## src/rtl/mem_responder.sv

```systemverilog
// Memory-side responder: byte-wide RAM window at BASE with programmable read and
// write wait states, a registered read-data output enable, a ready handshake and a
// bus-error pulse for out-of-window or conflicting accesses.
module mem_responder #(
    parameter logic [15:0] BASE       = 16'h0000,
    parameter int unsigned DEPTH_LOG2 = 8,
    parameter int unsigned RD_WAIT    = 1,
    parameter int unsigned WR_WAIT    = 0
) (
    input  logic        clk,
    input  logic        rst_n,
    input  logic [15:0] addr,
    input  logic [7:0]  data_in,
    input  logic        mem_cs,
    input  logic        mem_oe,
    input  logic        mem_we,
    output logic [7:0]  data_out,
    output logic        data_oe,
    output logic        mem_rdy,
    output logic        bus_err
);

    localparam logic [2:0] S_IDLE     = 3'd0;
    localparam logic [2:0] S_RD_WAIT  = 3'd1;
    localparam logic [2:0] S_RD_DRIVE = 3'd2;
    localparam logic [2:0] S_WR_WAIT  = 3'd3;
    localparam logic [2:0] S_WR_DONE  = 3'd4;

    localparam int unsigned DEPTH   = 1 << DEPTH_LOG2;
    localparam logic [16:0] DEPTH_W = 17'(DEPTH);
    localparam logic [3:0]  RD_CNT  = 4'(RD_WAIT);
    localparam logic [3:0]  WR_CNT  = 4'(WR_WAIT);

    logic [2:0]  state_q, state_d;
    logic [3:0]  cnt_q, cnt_d;
    logic [15:0] addr_q, addr_d;
    logic [7:0]  wdata_q, wdata_d;
    // Set while an oe&we conflict has already been reported, so it pulses only once.
    logic        conflict_q, conflict_d;
    logic [7:0]  data_out_d;
    logic        data_oe_d, mem_rdy_d, bus_err_d;

    logic [7:0]  ram [DEPTH];
    logic        ram_we;
    logic [15:0] off;
    logic        in_win;
    logic [7:0]  rd_byte;
    logic        rd_req, wr_req;

    assign off     = addr_q - BASE;
    assign in_win  = {1'b0, off} < DEPTH_W;
    assign rd_byte = in_win ? ram[off[DEPTH_LOG2-1:0]] : 8'hFF;
    assign rd_req  = mem_cs & mem_oe;
    assign wr_req  = mem_cs & mem_we;

    // Next-state and registered-output decode for the access FSM.
    always_comb begin
        state_d    = state_q;
        cnt_d      = cnt_q;
        addr_d     = addr_q;
        wdata_d    = wdata_q;
        conflict_d = 1'b0;
        data_out_d = data_out;
        data_oe_d  = 1'b0;
        mem_rdy_d  = 1'b0;
        bus_err_d  = 1'b0;
        ram_we     = 1'b0;

        case (state_q)
            S_IDLE: begin
                if (mem_cs & mem_oe & mem_we) begin
                    conflict_d = 1'b1;
                    bus_err_d  = ~conflict_q;
                end else if (rd_req) begin
                    addr_d  = addr;
                    cnt_d   = RD_CNT;
                    state_d = S_RD_WAIT;
                end else if (wr_req) begin
                    addr_d  = addr;
                    wdata_d = data_in;
                    cnt_d   = WR_CNT;
                    state_d = S_WR_WAIT;
                end
            end

            S_RD_WAIT: begin
                if (!rd_req) begin
                    state_d = S_IDLE;
                end else if (cnt_q == 4'd0) begin
                    state_d    = S_RD_DRIVE;
                    data_out_d = rd_byte;
                    data_oe_d  = 1'b1;
                    mem_rdy_d  = 1'b1;
                    bus_err_d  = ~in_win;
                end else begin
                    cnt_d = cnt_q - 4'd1;
                end
            end

            S_RD_DRIVE: begin
                if (!rd_req) begin
                    state_d = S_IDLE;
                end else if (addr != addr_q) begin
                    // New address mid-read: withdraw data and rerun the read latency.
                    addr_d  = addr;
                    cnt_d   = RD_CNT;
                    state_d = S_RD_WAIT;
                end else begin
                    data_oe_d = 1'b1;
                    mem_rdy_d = 1'b1;
                end
            end

            S_WR_WAIT: begin
                if (!wr_req) begin
                    state_d = S_IDLE;
                end else if (cnt_q == 4'd0) begin
                    ram_we    = in_win;
                    bus_err_d = ~in_win;
                    mem_rdy_d = 1'b1;
                    state_d   = S_WR_DONE;
                end else begin
                    cnt_d = cnt_q - 4'd1;
                end
            end

            S_WR_DONE: begin
                // Hold here so one long strobe commits exactly once.
                if (!wr_req) begin
                    state_d = S_IDLE;
                end
            end

            default: state_d = S_IDLE;
        endcase
    end

    // FSM state, latched access and registered outputs.
    always_ff @(posedge clk or negedge rst_n) begin
        if (!rst_n) begin
            state_q    <= S_IDLE;
            cnt_q      <= 4'd0;
            addr_q     <= 16'h0000;
            wdata_q    <= 8'h00;
            conflict_q <= 1'b0;
            data_out   <= 8'h00;
            data_oe    <= 1'b0;
            mem_rdy    <= 1'b0;
            bus_err    <= 1'b0;
        end else begin
            state_q    <= state_d;
            cnt_q      <= cnt_d;
            addr_q     <= addr_d;
            wdata_q    <= wdata_d;
            conflict_q <= conflict_d;
            data_out   <= data_out_d;
            data_oe    <= data_oe_d;
            mem_rdy    <= mem_rdy_d;
            bus_err    <= bus_err_d;
        end
    end

    // RAM array; contents survive reset.
    always_ff @(posedge clk) begin
        if (ram_we) begin
            ram[off[DEPTH_LOG2-1:0]] <= wdata_q;
        end
    end

endmodule

```

## config.mk

```make
export PLATFORM = asap7
export DESIGN_NAME = mem_responder
export DESIGN_NICKNAME = d
export VERILOG_FILES = /design/src/rtl/mem_responder.sv
export SDC_FILE = /design/constraint.sdc
export NUM_CORES = 2
export LEC_CHECK = 0
export BUFFER_PORTS_ARGS = -buffer_cell BUFx4_ASAP7_75t_R
export CAP_MARGIN = 20
export CORE_MARGIN = 1
export CORE_UTILIZATION = 55
export CORNER = TC
export DETAILED_ROUTE_END_ITERATION = 7
export PLACE_DENSITY = 0.81
export SYNTH_ARGS = -nofsm -noshare
export SYNTH_HDL_FRONTEND = slang
export SYNTH_SLANG_ARGS = --single-unit
```

## constraint.sdc

```tcl
# times in ps, capacitances in fF
create_clock -name clk -period 490 [get_ports clk]
set_input_delay 24.5 -clock clk [delete_from_list [all_inputs] [get_ports clk]]
set_output_delay 24.5 -clock clk [all_outputs]
set_load 3 [all_outputs]
```

==> results.md <==
* Worst setup path startpoint: addr_q[1]
* Layout Utilization at a little under three fifths
* Vias in the first global route at 94,788
* H-tree depth at 3
* Sink Count at 2,091
* Status: finished with violations
* Startpoint Class: flip-flop
* Avg Vias per Cell at 9.329
* Fillcell total at 11,904
* Die Y at 53.66 um
* M2 Wirelength at 11,150 um
* First drt pass iteration count at 5
* Largest net degree at the start of global routing at 152
* Clock Path Buffers at 3
* Worst-path clk slew at 19 ps
* Normalized max-slew margin at -2.768%
* Seq/Total Area, Yosys at 41.80%
* Fmax at 1872 MHz
* Post-synth top area share at 40.69%
* Non-filler cells, final at 11,577
* Slew Viols, Final at 24
* Setup CP Type: flip-flop to flip-flop
* Post-synthesis instance total at ~11,000
* Setup TNS at -242.4 ps
* Area growth, synth to finish at 4.264%
* Global route overflow at 0
* Avg Inst Size Synth at 0.1301 um2
* RSZ-0062 raised after global routing: true
* Hold Fails Final Rpt at 0
* Wire per inst at 3.312 um
* Die width at 53.66 um
* Synth Flop Type: DFFHQNx1
* Netlist cell types at 40
* Total number of vias at 107,997
* FF-to-FF setup slack at -44 ps
* Logic gate share of total power at between 40% and 50%
* Detailed-route DRC error count at 0
* Min Clock Period, post-route at 534.3 ps
* Skew-Pair Late Insertion Delay at 114 ps
* DIE AREA at 2879 um2
* Max_cap viols at 0
* Final worst slack at -44.32 ps
* Clk pwr share at 27.7%
* Tcrit/Tclk final at 109.0%
* Total track usage at 15.33%
* WL M3 at 19,090 um
* Post-route cell area at 1530 um2
* DP HPWL at 25,690 um
* Final setup fails at 7
* Synth area leader: DFFHQNx1
* CP endpoint kind: flip-flop
* Leak pwr at 1489 nW
* Reg-to-Reg Start: addr_q[1]
* Clk_skew at 16.23 ps
* Failing checks: max-slew violations, negative setup slack
* Cell Area, Synth at 1468 um2
* Initial core utilization at a little under three fifths
* Critical Path RT at 576 ps
* Hold_sp: data_in[5]
* Placed inst area at 1457 um2
* Final WL at 38,340 um
* Top-count cell post-synth: AND3x1
* Fraction of layout instances using a drive strength above 1 at 18.93%
* Worst min-delay path class: primary input to flip-flop
* M4 routed WL at 6509 um
* Yosys warning count at 1
* Commonest cells in the netlist: 2,125 x AND3x1, 2,049 x AOI21x1, 2,048 x DFFHQNx1
* TritonCTS clock tree: built
* First-pass GRT wire length at 55,930 um
* Placed cells at 11,241
* Port buffer count at 39
* Synth top area cells: DFFHQNx1 41%, AOI21x1 16%, AND3x1 13%
* Register bit total from synthesis at 2,091
* Seq pwr share at 32.0%
* Layout net count at 10,942
* Antenna viol nets, final at 0
* Arr. time, crit path at 620 ps
* Pwr Density at 10,650 nW/um2
* Power, Total at 16.30 mW
* Tightest Pin Transition at approximately 330 ps
* TritonCTS Buffers at 106
* Asr flop ratio synth at between 2 and 2.5%
* Antenna Cells at 0
* Sw Ratio at between 30% and 40%
* Iter 0 DRT Violations at 3,328
* Root buf cell: BUFx16f
* Worst vdd ir at 8.619 mV
* GPL Wtd Cong at between 0.6 and 0.7
* Int Pwr at 10.15 mW
* Sw Pwr at between 6 and 7 mW
* Core area at 2662 um2
* CP max FO at 151
* Std-Cell Rows at between 150 and 200
* I/O Pins at 40
kinds of logic (layout without fill, tap and decap cells):
logic type	after synthesis	in the layout	synth area share, %
other	1	43	0.002980
DFF	2091	2091	41.80
buffers and inverters	2069	1746	8.552
xor gates and xnor gates	13	13	0.1421
AOI/OAI and AO/OA	3374	3374	27.06
and+or+nand+nor	3735	3735	22.44
per-stage QoR:
stage | hold WS (ps) | setup WS, ps
6_report | 24.22 | -44.32
5_1_grt | 15.20 | -2.743
4_1_cts | 0.4982 | 9.752
3_5_place_dp | 47.87 | 17.73
3_3_place_gp | 47.41 | 19.42
2_1_floorplan | 3.337 | 114.8
registers in the layout (all words and copies together) (netlist names):
register / flops
mem_rdy: 1
data_out: 8
cnt_q: 4
conflict_q: 1
data_oe: 1
state_q: 3
addr_q: 16
ram: 2048
bus_err: 1
wdata_q: 8
final timing paths:
| check | endpoint | cells past startpoint |
|---|---|---|
| max | data_out[6] | 10 |
| min | wdata_q[5] | 7 |
| max reg2reg | data_out[6] | 10 |
| min reg2reg | ram[18][1] | 1 |
| max in group asynchronous | data_out[7] | 6 |
| min in group asynchronous | wdata_q[5] | 6 |
power groups by stage:
stage / Clock [mW] / Combinational, mW / Sequential, mW
after CTS: 4.49 / 6.39 / 5.22
after global routing: 4.63 / 6.65 / 5.20
after detailed placement: 0 / 6.31 / 5.38
after global placement: 0 / 6.28 / 5.38
final: 4.52 / 6.57 / 5.21
after floorplan: 0 / 5.09 / 5.31
final cells by class:
cell class / instances / area, um2 / area share, %
multi-input combinational: 7122 / 728.7 / 47.62
sequential: 2091 / 613.5 / 40.09
timing repair buffer: 601 / 65.01 / 4.249
clock buffer: 167 / 58.15 / 3.800
inverter: 948 / 41.74 / 2.728
tap: 575 / 16.77 / 1.096
clock inverter: 30 / 4.461 / 0.2916
tie: 43 / 1.881 / 0.1229
routing by layer:
metal,vias to the layer above,share of wire [%],global-route usage [%]
M7,-,0.042,0.05910
M2,58583,29,33.34
M6,4,0.20,0.1085
M5,58,3.9,3.715
M1,38483,-,-
M3,9864,50,32.08
M4,1005,17,5.455
cells in the final DEF, fill, tap and decap left out, drive strengths merged, types with 23 or more instances in the layout:
master / instances
AND3: 2125
AOI21: 2049
DFFHQN: 2048
NAND2: 1363
INV: 972
OA211: 926
BUF: 768
OA33: 170
AO21: 97
OR4: 71
AND2: 62
AO33: 46
DFFASRHQN: 43
TIEHI: 43
OA21: 38
AND4: 27
OR3: 23
critical path: stages, from the launching register on:
cell and delay, ps:
DFFASRHQNx1 70, BUFx6f 26, BUFx6f 20, BUFx24 37
NAND2x1 54, OA211x2 37, OA33x2 35, AND4x1 51
AO21x1 27, AO21x1 20, OA21x2 22
what timing repair did:
action / 4_1_cts / 5_1_grt
setup buffers: 0 / 3
gates resized for setup: 0 / 5
hold buffers: 136 / 0
endpoints found under the hold margin: 76 / 0
setup endpoints to repair: 0 / 79
No activity file was read; power rests on OpenSTA's default activity.
